**config.mk**
```make
export PLATFORM = ihp-sg13g2
export DESIGN_NAME = ex_divider
export DESIGN_NICKNAME = d
export VERILOG_FILES = /design/src/rtl/ex_divider_pkg.sv /design/src/rtl/ex_divider_div_step.sv /design/src/rtl/ex_divider.sv
export SDC_FILE = /design/constraint.sdc
export NUM_CORES = 1
export LEC_CHECK = 0
export BUFFER_PORTS_ARGS = -buffer_cell sg13g2_buf_1
export CAP_MARGIN = 40
export CORE_MARGIN = 30
export CORE_UTILIZATION = 62
export DETAILED_ROUTE_END_ITERATION = 12
export PLACE_DENSITY_LB_ADDON = 0.2
export SETUP_SLACK_MARGIN = 0.2
export SYNTH_ARGS = -nofsm -noshare
export SYNTH_HDL_FRONTEND = slang
export SYNTH_SLANG_ARGS = --single-unit
export TNS_END_PERCENT = 20
```
**constraint.sdc**
```tcl
create_clock -name i_clock -period 3.05 [get_ports i_clock]
set_clock_uncertainty 0.2 [all_clocks]
set_input_delay 0.305 -clock i_clock [delete_from_list [all_inputs] [get_ports i_clock]]
set_output_delay 0.305 -clock i_clock [all_outputs]
set_load 0.01 [all_outputs]
```
**src/rtl/ex_divider_pkg.sv**
```systemverilog
`default_nettype none
// +----------------------------------------------------------------------------+
// | Module  : ex_divider_pkg                                                   |
// | Brief   : Op and state encodings shared by the EX-stage divider.           |
// | Revision: 1.0                                                              |
// +----------------------------------------------------------------------------+
package ex_divider_pkg;

    localparam logic [1:0] c_op_div  = 2'b00;
    localparam logic [1:0] c_op_divu = 2'b01;
    localparam logic [1:0] c_op_rem  = 2'b10;
    localparam logic [1:0] c_op_remu = 2'b11;

    localparam logic [1:0] c_s_idle = 2'b00;
    localparam logic [1:0] c_s_calc = 2'b01;
    localparam logic [1:0] c_s_fix  = 2'b10;
    localparam logic [1:0] c_s_done = 2'b11;

    function automatic logic op_is_signed(input logic [1:0] op);
        return (op == c_op_div) || (op == c_op_rem);
    endfunction

    function automatic logic op_is_rem(input logic [1:0] op);
        return (op == c_op_rem) || (op == c_op_remu);
    endfunction

endpackage
`default_nettype wire

```
**src/rtl/ex_divider_div_step.sv**
```systemverilog
`default_nettype none
// +----------------------------------------------------------------------------+
// | Module  : div_step                                                         |
// | Brief   : One combinational restoring-division iteration.                  |
// | Revision: 1.0                                                              |
// +----------------------------------------------------------------------------+
module div_step #(
    parameter int WIDTH = 32
) (
    input  logic [WIDTH-1:0] i_acc,
    input  logic [WIDTH-1:0] i_q,
    input  logic [WIDTH-1:0] i_divisor,
    output logic [WIDTH-1:0] o_acc,
    output logic [WIDTH-1:0] o_q
);

    // The shifted partial remainder carries one extra bit so the compare cannot wrap.
    logic [WIDTH:0] w_shift;
    logic [WIDTH:0] w_diff;
    logic           w_ge;

    assign w_shift = {i_acc, i_q[WIDTH-1]};
    assign w_diff  = w_shift - {1'b0, i_divisor};
    assign w_ge    = (w_shift >= {1'b0, i_divisor});
    assign o_acc   = w_ge ? w_diff[WIDTH-1:0] : w_shift[WIDTH-1:0];
    assign o_q     = {i_q[WIDTH-2:0], w_ge};

endmodule
`default_nettype wire

```
**src/rtl/ex_divider.sv**
```systemverilog
`default_nettype none
// +----------------------------------------------------------------------------+
// | Module  : ex_divider                                                       |
// | Brief   : Iterative radix-2 restoring divider for RV32M DIV/DIVU/REM/REMU. |
// | Revision: 1.0                                                              |
// +----------------------------------------------------------------------------+
module ex_divider #(
    parameter int WIDTH = 32
) (
    input  logic             i_clock,
    input  logic             i_reset,
    input  logic             i_start,
    input  logic             i_flush,
    input  logic [1:0]       i_op,
    input  logic [WIDTH-1:0] i_dividend,
    input  logic [WIDTH-1:0] i_divisor,
    output logic [WIDTH-1:0] o_result,
    output logic             o_done,
    output logic             o_busy,
    output logic             o_stall
);

    import ex_divider_pkg::*;

    localparam int                 c_cnt_w    = $clog2(WIDTH + 1);
    localparam logic [c_cnt_w-1:0] c_cnt_init = c_cnt_w'(WIDTH);
    localparam logic [c_cnt_w-1:0] c_cnt_one  = c_cnt_w'(1);
    localparam logic [WIDTH-1:0]   c_int_min  = {1'b1, {(WIDTH-1){1'b0}}};

    logic [1:0]         r_state;
    logic [1:0]         w_next_state;
    logic [c_cnt_w-1:0] r_count;
    logic [WIDTH-1:0]   r_acc;
    logic [WIDTH-1:0]   r_q;
    logic [WIDTH-1:0]   r_divisor;
    logic [1:0]         r_op;
    logic               r_sign_q;
    logic               r_sign_r;
    logic [WIDTH-1:0]   r_result;
    logic               r_done;
    logic               r_busy;

    logic               w_signed;
    logic               w_sign_d;
    logic               w_sign_v;
    logic [WIDTH-1:0]   w_abs_dividend;
    logic [WIDTH-1:0]   w_abs_divisor;
    logic               w_div_zero;
    logic               w_overflow;
    logic               w_special;
    logic [WIDTH-1:0]   w_special_result;
    logic               w_accept;
    logic [WIDTH-1:0]   w_step_acc;
    logic [WIDTH-1:0]   w_step_q;
    logic [WIDTH-1:0]   w_quotient;
    logic [WIDTH-1:0]   w_remainder;
    logic [WIDTH-1:0]   w_fix_result;

    assign w_signed       = op_is_signed(i_op);
    assign w_sign_d       = w_signed & i_dividend[WIDTH-1];
    assign w_sign_v       = w_signed & i_divisor[WIDTH-1];
    assign w_abs_dividend = w_sign_d ? -i_dividend : i_dividend;
    assign w_abs_divisor  = w_sign_v ? -i_divisor : i_divisor;

    assign w_div_zero = (i_divisor == '0);
    assign w_overflow = w_signed & (i_dividend == c_int_min) & (i_divisor == '1);
    assign w_special  = w_div_zero | w_overflow;

    always_comb begin
        w_special_result = '0;
        if (w_div_zero) begin
            w_special_result = op_is_rem(i_op) ? i_dividend : '1;
        end else begin
            w_special_result = op_is_rem(i_op) ? '0 : i_dividend;
        end
    end

    assign w_accept = (r_state == c_s_idle) & i_start & ~i_flush;
    assign o_stall  = w_accept | (r_state == c_s_calc) | (r_state == c_s_fix);

    div_step #(.WIDTH(WIDTH)) u_step (
        .i_acc     (r_acc),
        .i_q       (r_q),
        .i_divisor (r_divisor),
        .o_acc     (w_step_acc),
        .o_q       (w_step_q)
    );

    assign w_quotient   = r_sign_q ? -r_q : r_q;
    assign w_remainder  = r_sign_r ? -r_acc : r_acc;
    assign w_fix_result = op_is_rem(r_op) ? w_remainder : w_quotient;

    always_comb begin
        w_next_state = r_state;
        if (i_flush) begin
            w_next_state = c_s_idle;
        end else begin
            case (r_state)
                c_s_idle: if (i_start) w_next_state = w_special ? c_s_done : c_s_calc;
                c_s_calc: if (r_count == c_cnt_one) w_next_state = c_s_fix;
                c_s_fix:  w_next_state = c_s_done;
                default:  w_next_state = c_s_idle;
            endcase
        end
    end

    always_ff @(posedge i_clock) begin
        if (i_reset) begin
            r_state   <= c_s_idle;
            r_count   <= '0;
            r_acc     <= '0;
            r_q       <= '0;
            r_divisor <= '0;
            r_op      <= '0;
            r_sign_q  <= 1'b0;
            r_sign_r  <= 1'b0;
            r_result  <= '0;
            r_done    <= 1'b0;
            r_busy    <= 1'b0;
        end else begin
            r_state <= w_next_state;
            r_busy  <= (w_next_state != c_s_idle);
            r_done  <= 1'b0;
            if (!i_flush) begin
                case (r_state)
                    c_s_idle: begin
                        if (i_start) begin
                            r_q       <= w_abs_dividend;
                            r_divisor <= w_abs_divisor;
                            r_op      <= i_op;
                            r_sign_q  <= w_sign_d ^ w_sign_v;
                            r_sign_r  <= w_sign_d;
                            r_count   <= c_cnt_init;
                            r_acc     <= '0;
                            if (w_special) begin
                                r_result <= w_special_result;
                                r_done   <= 1'b1;
                            end
                        end
                    end
                    c_s_calc: begin
                        r_acc   <= w_step_acc;
                        r_q     <= w_step_q;
                        r_count <= r_count - c_cnt_one;
                    end
                    c_s_fix: begin
                        r_result <= w_fix_result;
                        r_done   <= 1'b1;
                    end
                    default: ;
                endcase
            end
        end
    end

    assign o_result = r_result;
    assign o_done   = r_done;
    assign o_busy   = r_busy;

endmodule
`default_nettype wire

```
==> results of run 1 <==
==> area by class of cell <==
| class | count | share of cell area (%) |
|---|---|---|
| clock buffer | 49 | 6.03 |
| inverter | 76 | 1.66 |
| tie | 141 | 4.10 |
| clock inverter | 13 | 0.283 |
| sequential | 141 | 27.7 |
| timing repair buffer | 292 | 9.13 |
| multi-input combinational | 1277 | 51.1 |
==> cell families after synthesis <==
family	after synthesis	synth area share, %
compound gates	413	18.8
xor+xnor	189	12.4
buf+inv	320	11.3
flops	141	31.2
mux	3	0.246
other cells	1	0.0327
simple gates	672	26.1
==> repair_timing <==
item / CTS / global route
hold buffers: 9 / 0
resized for setup: 0 / 15
setup buffers: 0 / 29
setup endpoints to repair: 0 / 60
hold endpoints to repair: 11 / 0
==> cell usage in the layout (no fill, tap or decap), types with 16 or more instances in the layout <==
cell and n:
o21ai_1 160, nor4_1 16, a221oi_1 47, xnor2_1 141, a21oi_1 166, inv_1 89, tiehi 141, buf_8 35
nor2b_1 43, nand2b_1 51, dfrbpq_1 138, buf_1 265, nand3_1 34, xor2_1 48, and2_1 17, a21oi_2 20
nor2_1 222, nand2_1 129, nand4_1 18, nor3_1 82, buf_16 16
==> worst max-delay path by stage <==
| stage | end | slack, ns | cells past startpoint |
|---|---|---|---|
| 3_5_place_dp | o_result[7]$_SDFFE_PP0P_ | 0.07 | 15 |
| 2_1_floorplan | o_result[31]$_SDFFE_PP0P_ | 0.34 | 20 |
| 3_3_place_gp | o_result[7]$_SDFFE_PP0P_ | 0.17 | 15 |
| 4_1_cts | o_result[17]$_SDFFE_PP0P_ | 0.21 | 16 |
| 6_report | o_result[31]$_SDFFE_PP0P_ | 0.27 | 15 |
| 5_1_grt | o_result[13]$_SDFFE_PP0P_ | 0.14 | 22 |
==> stage by stage <==
step                      instance area [µm²]  total power, mW  hold slack [ns]  setup slack (ns)  std cells
after floorplan                         23200             3.11           0.0834             0.344       1879
after global placement                  23000             3.23           0.0911             0.169       1889
after detailed placement                23000             3.24           0.0965            0.0715       1889
after CTS                               24700             5.52           0.0104             0.209       1960
after global routing                    25000             5.70           0.0249             0.144       1989
final                                   25000             5.54           0.0421             0.266       1989
==> sequential cells by signal, indices dropped and copies added, names as in the netlist <==
name	count
o_done	1
o_busy	1
r_divisor	32
r_q	32
r_acc	32
r_count	6
r_op	1
r_state	2
r_sign_r	1
r_sign_q	1
o_result	32
==> worst min-delay path, stage by stage <==
cell    delay (ns)
buf_1         0.09
xor2_1        0.08
nor2_1        0.06
nor3_1        0.04
==> per-layer routing <==
metal	vias up	track usage, %	wire [µm]
Metal1	6197	-	-
Metal2	5639	26.3	25800
Metal3	478	16.4	22200
Metal4	4	0.335	2820
Metal5	-	0	18
==> power breakdown <==
group | internal [mW] | switching, mW | total, mW
Clock | 1.57 | 0.709 | 2.28
Combinational | 0.242 | 0.387 | 0.630
Sequential | 2.58 | 0.0503 | 2.63
==> run metrics, run 1 <==
status finished, violations left; synth top area cells dfrbpq_1 (31%), xnor2_1 (9.2%), nor2_1 (7.3%); antenna violations before repair 0; clk slew on worst S/H paths 0.03 ns; leakage power 751 nW; DR vias 12,318; worst vdd ir 7210 µV; Primary FF master, synth dfrbpq_1; reg2reg path depth 15; Post-Syn Area 0.0222 mm²; Top delay family on crit path simple AND/OR/NAND/NOR gates; CP bufs+invs 3; CTS tree done; largest net degree at the start of global routing 17; # diodes 0; Post-layout nets 2,048; largest area contributor in the netlist dfrbpq_1; cell row count 49; fill cell count 1,727; syn_area_per_cell 12.7 µm²; capture point of the worst reg-to-reg path o_result[31]$_SDFFE_PP0P_; Seq. cell area 0.00691 mm²; pwr/cell area 222 mW/mm²; HP Start i_divisor[30]; min cycle time layout 2.78 ns; Well Taps 0; crit end category flop; Data arrival, critical path 2.82 ns; post-synthesis cell type count 35; GRT overflow 0; Final Setup Violations 0; initial core utilization 63.4%; I/O Buffers 104; Max Cap Viol 0; multi-input logic area 0.0128 mm²; Slew Viols, Final 0; TritonRoute pass-1 iters 5; Worst Path Max Fanout 5; vias in the first global route 11,585; flop and latch count out of synthesis 141; gpl congestion 0.531; I/O Pins 105; CP Launch Type flop; final core utilization 71.4%; die extent in y 249 µm; Final Hold Vio Count 0; cell with the largest stage delay on the worst path a221oi_1; initial drt markers 903; synthesis-to-layout area growth 12.6%; CP Launch Point r_q[2]$_SDFFE_PP0P_; Slew @ Worst Pin 0.418 ns; CTS root buf buf_8; post-synthesis instance total 1,739; Post-synth top cells nor2_1 (222), buf_1 (208), a21oi_1 (166); hold crit path type input port to flop; H-tree depth reported by CTS 5; core area 0.0349 mm²; Final Cycle Share 91.3%; top-count cell post-synth nor2_1; GRT Total Usage 10.5%; Post-DP HPWL 40,300 µm; type of the worst setup path flop to flop; DIE WIDTH 249 µm; max-fanout violation count 1; TritonCTS buffer count 49; Max Clock Freq 0.359 GHz; hold endpoint r_divisor[30]$_SDFFE_PP0P_; Setup TNS 0 ns; max_slew headroom 83.3%; ANT nets after route 0; Clk Latency, worst-skew pair 0.37 ns; RSZ-0062 raised after global routing yes; vias per cell 6.19; Ys Warns 1; worst path cell trace or4_1 -> nor4_2 -> nand4_1 -> buf_2 -> nor4_2 -> nand3_1 -> buf_2 -> nor3_2 -> nand3_1 -> buf_1 -> nor3_2 -> a21oi_1 -> xor2_1 -> a221oi_1 -> a21oi_2; routed wire length 50,800 µm; WL per Instance 25.6 µm; register area share after synthesis 31.2%; Clock Path Buffers 3; Die Area 0.0620 mm²; share of layout cells above drive strength 1 5.38%; Crit path required time 3.09 ns; hold path depth 4; failing checks fanout limit; reg2reg setup slack 0.27 ns; Critical R2R Launch r_q[2]$_SDFFE_PP0P_; Crit path largest cell delay 0.28 ns; clk sinks 141; top cell type's share of synthesized area 31.2%; DRC violations left 0; first-pass GRT wire length 76,700 µm
(Power assumes the default switching activity.)
==> run 2, diff against run 1 <==
--- a/config.mk
+++ b/config.mk
@@ -7,6 +7,7 @@
 export LEC_CHECK = 0
 export BUFFER_PORTS_ARGS = -buffer_cell sg13g2_buf_1
 export CAP_MARGIN = 40
+export CORE_ASPECT_RATIO = 0.7
 export CORE_MARGIN = 30
 export CORE_UTILIZATION = 62
 export DETAILED_ROUTE_END_ITERATION = 12
==> run 2 against run 1 <==
The flow still finishes with violations (fanout limit). Critical endpoint unchanged. Sequential cell count is the same. Cell count down 0.96%. First-iteration DRC count down 13%. Design area down 0.71%. Sequential power about the same. Critical path type unchanged. Largest cell class unchanged. Clock power about the same.
==> run metrics, run 2 (same netlist as run 1, synthesis figures left out) <==
WL per Instance 26.0 µm (+1.6%); pwr/cell area 224 mW/mm² (+0.73%); vias in the first global route 12,070 (+4.2%); Crit path largest cell delay 0.29 ns (about the same); Post-layout nets 2,029 (-0.93%); capture point of the worst reg-to-reg path o_result[31]$_SDFFE_PP0P_; antenna violations before repair 0 (unchanged); Post-DP HPWL 41,000 µm (+1.7%); worst vdd ir 5470 µV (-24%); Data arrival, critical path 2.74 ns (-0.08 ns); ANT nets after route 0 (unchanged); worst path cell trace or4_1 -> nor4_2 -> nand4_1 -> buf_2 -> nor4_2 -> nand3_1 -> nor3_2 -> nand3_1 -> nor3_1 -> a21oi_1 -> xor2_1 -> a221oi_1 -> buf_1 -> a21oi_2; cell with the largest stage delay on the worst path or4_1; Max Clock Freq 0.371 GHz (+3.3%); most common library cell in the layout ignoring fill and taps buf_1; Final Setup Violations 0 (unchanged); cell row count 41 (-16%); die extent in y 218 µm (-12%); share of layout cells above drive strength 1 5.23% (-0.15 points); clk slew on worst S/H paths 0.03 ns (about the same); Max Cap Viol 0 (unchanged); # diodes 0 (unchanged); Clk Latency, worst-skew pair 0.37 ns (about the same); multi-input logic area 0.0128 mm² (about the same); DRC violations left 0 (unchanged); gpl congestion 0.537 (+1.1%); GRT Total Usage 10.6% (+0.081 points); failing checks fanout limit; Seq. cell area 0.00691 mm² (about the same); Well Taps 0 (unchanged); WL Metal2 24,300 µm (-5.6%); H-tree depth reported by CTS 5 (unchanged); min cycle time layout 2.70 ns (-0.0889 ns); DR vias 12,172 (-1.2%); Crit path required time 3.10 ns (about the same); Clock Path Buffers 3 (unchanged); max-fanout violation count 1 (unchanged); initial core utilization 63.4% (about the same); leakage power 758 nW (+0.89%); initial drt markers 789 (-13%); wire length on Metal4 2070 µm (-27%); final worst setup slack 0.355 ns (+0.0889 ns); status finished, violations left; CTS tree done; core area 0.0350 mm² (about the same); final instance area 0.0248 mm² (-0.71%); max_slew headroom 79.4% (-4.0 points); DIE WIDTH 286 µm (+15%); synthesis-to-layout area growth 11.8%; GRT overflow 0 (unchanged); Slew Viols, Final 0 (unchanged); TritonCTS buffer count 49 (unchanged); largest net degree at the start of global routing 17 (unchanged); I/O Buffers 104 (unchanged); RSZ-0062 raised after global routing yes; Final Hold Vio Count 0 (unchanged); Worst Path Max Fanout 5 (unchanged); Slew @ Worst Pin 0.517 ns (+0.0992 ns); CTS root buf buf_8; reg2reg path depth 14 (-1); reg2reg setup slack 0.35 ns (+0.09 ns); crit end category flop; first-pass GRT wire length 78,700 µm (+2.7%); Critical R2R Launch r_q[2]$_SDFFE_PP0P_; worst setup path end o_result[31]$_SDFFE_PP0P_; setup slack after placement -0.0404 ns (-0.112 ns); routed wire length 51,100 µm (+0.65%); Die Area 0.0624 mm² (+0.58%); Top delay family on crit path simple AND/OR/NAND/NOR gates; CP Launch Point r_q[2]$_SDFFE_PP0P_; fill cell count 1,765 (+2.2%); CP Launch Type flop; area post-placement 0.0230 mm² (+0.11%); I/O Pins 105 (unchanged); HP Start i_divisor[28]; hold crit path type input port to flop; DR WL Metal3 24,700 µm (+11%); leading cell types in the layout, fill and taps excluded buf_1 (248), nor2_1 (222), a21oi_1 (166); TritonRoute pass-1 iters 5 (unchanged); Final Cycle Share 88.4% (-2.9 points); Stages on worst setup path 14 (-1); clk sinks 141 (unchanged); CP bufs+invs 2 (-1); type of the worst setup path flop to flop; vias per cell 6.18 (-0.23%)
run 2: worst min-delay path by stage:
| stage | end | depth (start not counted) |
|---|---|---|
| 5_1_grt | r_divisor[28]$_SDFFE_PP0P_ | 3 |
| 3_5_place_dp | r_q[18]$_SDFFE_PP0P_ | 2 |
| 2_1_floorplan | r_divisor[31]$_SDFFE_PP0P_ | 2 |
| 3_3_place_gp | o_result[30]$_SDFFE_PP0P_ | 2 |
| 6_report | r_divisor[28]$_SDFFE_PP0P_ | 3 |
| 4_1_cts | r_divisor[23]$_SDFFE_PP0P_ | 4 |
run 2: layer usage:
metal	share of wire (%)	track usage [%]	vias to the layer above
Metal1	-	-	6165
Metal3	48	18.8	391
Metal4	4.0	0.164	6
Metal2	48	23.8	5610
Metal5	0.057	0	-
run 2: cell type report:
class	instances	area share, %
multi-input cells	1277	51.5
flip-flops and latches	141	27.9
repair buffers	273	8.51
clock buffers	49	6.07
tie cells	141	4.13
inverters	76	1.67
clock inverters	13	0.286
run 2: metrics by stage:
step	total power, mW	TNS, ns	cells	utilization (%)	hold slack [ns]
3_5_place_dp	3.25	-0.257	1893	65.8	0.102
5_1_grt	5.71	0	1970	70.9	0.00608
3_3_place_gp	3.23	0	1893	65.8	0.0952
4_1_cts	5.52	0	1962	70.6	0.00436
2_1_floorplan	3.11	0	1879	-	0.0834
6_report	5.54	0	1970	70.9	0.0285
run 2: tightest hold or removal path, delay by kind of cell:
kind	cells	cell delay (ns)
AOI/OAI and AO/OA	1	0.07
xor gates and xnor gates	1	0.11
buffers and inverters	1	0.08
run 2: repair_timing:
| action | 4_1_cts | 5_1_grt |
|---|---|---|
| cloned | 0 | 0 |
| hold buffers | 6 | 0 |
| setup buffers | 1 | 8 |
| endpoints found under the hold margin | 10 | 0 |
| setup endpoints to repair | 1 | 48 |
| pin swaps | 1 | 7 |
| gates resized for setup | 0 | 8 |
run 2: report_power, final:
group | switching [mW] | internal, mW
clock network | 0.711 | 1.57
registers | 0.0508 | 2.58
logic | 0.390 | 0.238
==> run 3, diff against run 2 <==
--- a/config.mk
+++ b/config.mk
@@ -11,7 +11,7 @@
 export CORE_MARGIN = 30
 export CORE_UTILIZATION = 62
 export DETAILED_ROUTE_END_ITERATION = 12
-export PLACE_DENSITY_LB_ADDON = 0.2
+export PLACE_DENSITY = 0.83
 export SETUP_SLACK_MARGIN = 0.2
 export SYNTH_ARGS = -nofsm -noshare
 export SYNTH_HDL_FRONTEND = slang
==> run 3 against run 2 <==
The flow still finishes with violations (fanout limit). First-iteration DRC count increased by 9.4%. Utilization decreased by 0.20 points. Count of clock-buffer cells in the layout stayed put. Maximum frequency shrank 2.3%. Hold slack worse by 0.0041 ns. Sequential cell count is the same. Sequential power is essentially flat. Highest routed layer unchanged.
==> run metrics, run 3 (same netlist as run 1, synthesis figures left out) <==
status finished, violations left; failing checks fanout limit; area post-placement 0.0230 mm² (-0.24%); share of layout cells above drive strength 1 4.93% (-0.30 points); reg2reg setup slack 0.29 ns (-0.06 ns); Well Taps 0 (unchanged); Crit path required time 3.10 ns (about the same); placed cells 1,889 (-0.21%); Die Area 0.0624 mm² (unchanged); TritonCTS buffer count 49 (unchanged); gpl congestion 0.548 (+1.9%); Final Cycle Share 90.5% (+2.1 points); Data arrival, critical path 2.81 ns (+0.07 ns); die extent in y 218 µm (unchanged); initial core utilization 63.4% (unchanged); RSZ-0062 raised after global routing yes; DRC violations left 0 (unchanged); GRT Total Usage 10.7% (+0.16 points); Post-DP HPWL 41,800 µm (+2.0%); Critical R2R Launch r_q[2]$_SDFFE_PP0P_; type of the worst setup path flop to flop; Final Hold Vio Count 0 (unchanged); DR vias 12,242 (+0.58%); DIE WIDTH 286 µm (unchanged); GRT overflow 0 (unchanged); fill cell count 1,739 (-1.5%); Design Power 5.54 mW (about the same); Post-Layout Cell Count 1,968 (-0.10%); Final Setup Violations 0 (unchanged); # diodes 0 (unchanged); Post-layout nets 2,027 (-0.099%); clk sinks 141 (unchanged); first-pass GRT wire length 79,900 µm (+1.4%); worst vdd ir 4590 µV (-16%); hold path depth 3 (unchanged); clk slew on worst S/H paths 0.03 ns (about the same); WL per Instance 26.4 µm (+1.8%); Slew @ Worst Pin 0.526 ns (+0.00874 ns); ANT nets after route 0 (unchanged); leading cell types in the layout, fill and taps excluded buf_1 (249), nor2_1 (222), a21oi_1 (166); crit end category flop; Setup TNS 0 ns (unchanged); synthesis-to-layout area growth 11.5%; core area 0.0350 mm² (unchanged); hold crit path type input port to flop; Worst Path Max Fanout 6 (+1); H-tree depth reported by CTS 5 (unchanged); reg2reg path depth 15 (+1); pwr/cell area 224 mW/mm² (+0.23%); Clk Latency, worst-skew pair 0.38 ns (about the same); CTS root buf buf_8; max-fanout violation count 1 (unchanged); HP Start i_divisor[27]; CP Launch Type flop; hold endpoint r_divisor[27]$_SDFFE_PP0P_; vias in the first global route 12,017 (-0.44%); CTS tree done; TritonRoute pass-1 iters 5 (unchanged); I/O Buffers 104 (unchanged); Max Clock Freq 0.362 GHz (-2.3%); I/O Pins 105 (unchanged); max_slew headroom 79.0% (-0.35 points); Slew Viols, Final 0 (unchanged); routed wire length 52,000 µm (+1.7%); Max Cap Viol 0 (unchanged); min cycle time layout 2.76 ns (+0.0648 ns); initial drt markers 863 (+9.4%); largest net degree at the start of global routing 17 (unchanged); Clock Path Buffers 3 (unchanged); antenna violations before repair 0 (unchanged); capture point of the worst reg-to-reg path o_result[24]$_SDFFE_PP0P_; vias per cell 6.22 (+0.68%); leakage power 768 nW (+1.3%); final instance area 0.0247 mm² (-0.28%); most common library cell in the layout ignoring fill and taps buf_1; cell row count 41 (unchanged)
[run 3: worst max-delay path by stage]
stage	slack (ns)	start	depth (start not counted)	endpoint
floorplan	0.34	i_divisor[0]	20	o_result[31]$_SDFFE_PP0P_
global placement	0.15	i_dividend[0]	15	o_result[7]$_SDFFE_PP0P_
detailed placement	0.01	i_dividend[0]	15	o_result[12]$_SDFFE_PP0P_
CTS	0.28	r_q[2]$_SDFFE_PP0P_	14	o_result[27]$_SDFFE_PP0P_
global route	0.16	r_q[2]$_SDFFE_PP0P_	15	o_result[27]$_SDFFE_PP0P_
finish	0.29	r_q[2]$_SDFFE_PP0P_	15	o_result[24]$_SDFFE_PP0P_
[run 3: per-layer routing]
layer | GRT usage (%) | routed length (µm) | part of all wire, %
Metal2 | 24.4 | 24100 | 46
Metal4 | 0.464 | 3130 | 6.0
Metal5 | 0 | 97 | 0.19
Metal3 | 18.6 | 24700 | 48
[run 3: per-stage QoR]
| stage | hold WS [ns] | setup slack, ns | utilization (%) |
|---|---|---|---|
| 6_report | 0.0244 | 0.290 | 70.7 |
| 5_1_grt | 0.0153 | 0.162 | 70.7 |
| 4_1_cts | 0.00267 | 0.280 | 70.5 |
| 3_5_place_dp | 0.101 | 0.0124 | 65.6 |
| 3_3_place_gp | 0.0867 | 0.147 | 65.6 |
| 2_1_floorplan | 0.0834 | 0.344 | - |
[run 3: cell type report]
type | instances | area [µm²] | area share, %
multi-input combinational | 1277 | 12700 | 51.5
sequential | 141 | 6910 | 27.9
timing repair buffer | 271 | 2060 | 8.32
clock buffer | 49 | 1500 | 6.09
tie | 141 | 1020 | 4.14
inverter | 76 | 414 | 1.67
clock inverter | 13 | 70.8 | 0.286
[run 3: worst max-delay path: stages (launching register included)]
cell and delay [ns]:
dfrbpq_1 0.22, or4_1 0.28, nor4_2 0.26, nand4_1 0.15, buf_2 0.12, nor4_2 0.11, nand3_1 0.18, nor3_2 0.14
nand3_1 0.16, buf_1 0.16, nand2_1 0.07, xnor2_1 0.07, o21ai_1 0.17, a21oi_1 0.13, o21ai_1 0.10, and2_1 0.12
[run 3: repair_timing]
action,4_1_cts,5_1_grt
gates resized for setup,0,1
pin swaps,1,7
endpoints found under the hold margin,9,0
setup buffers,1,10
hold buffers,6,0
setup endpoints to repair,2,19
[run 3: power breakdown]
group	switching [mW]	total, mW	internal, mW
sequential	0.0499	2.63	2.58
combinational	0.395	0.636	0.241
clock	0.701	2.27	1.57
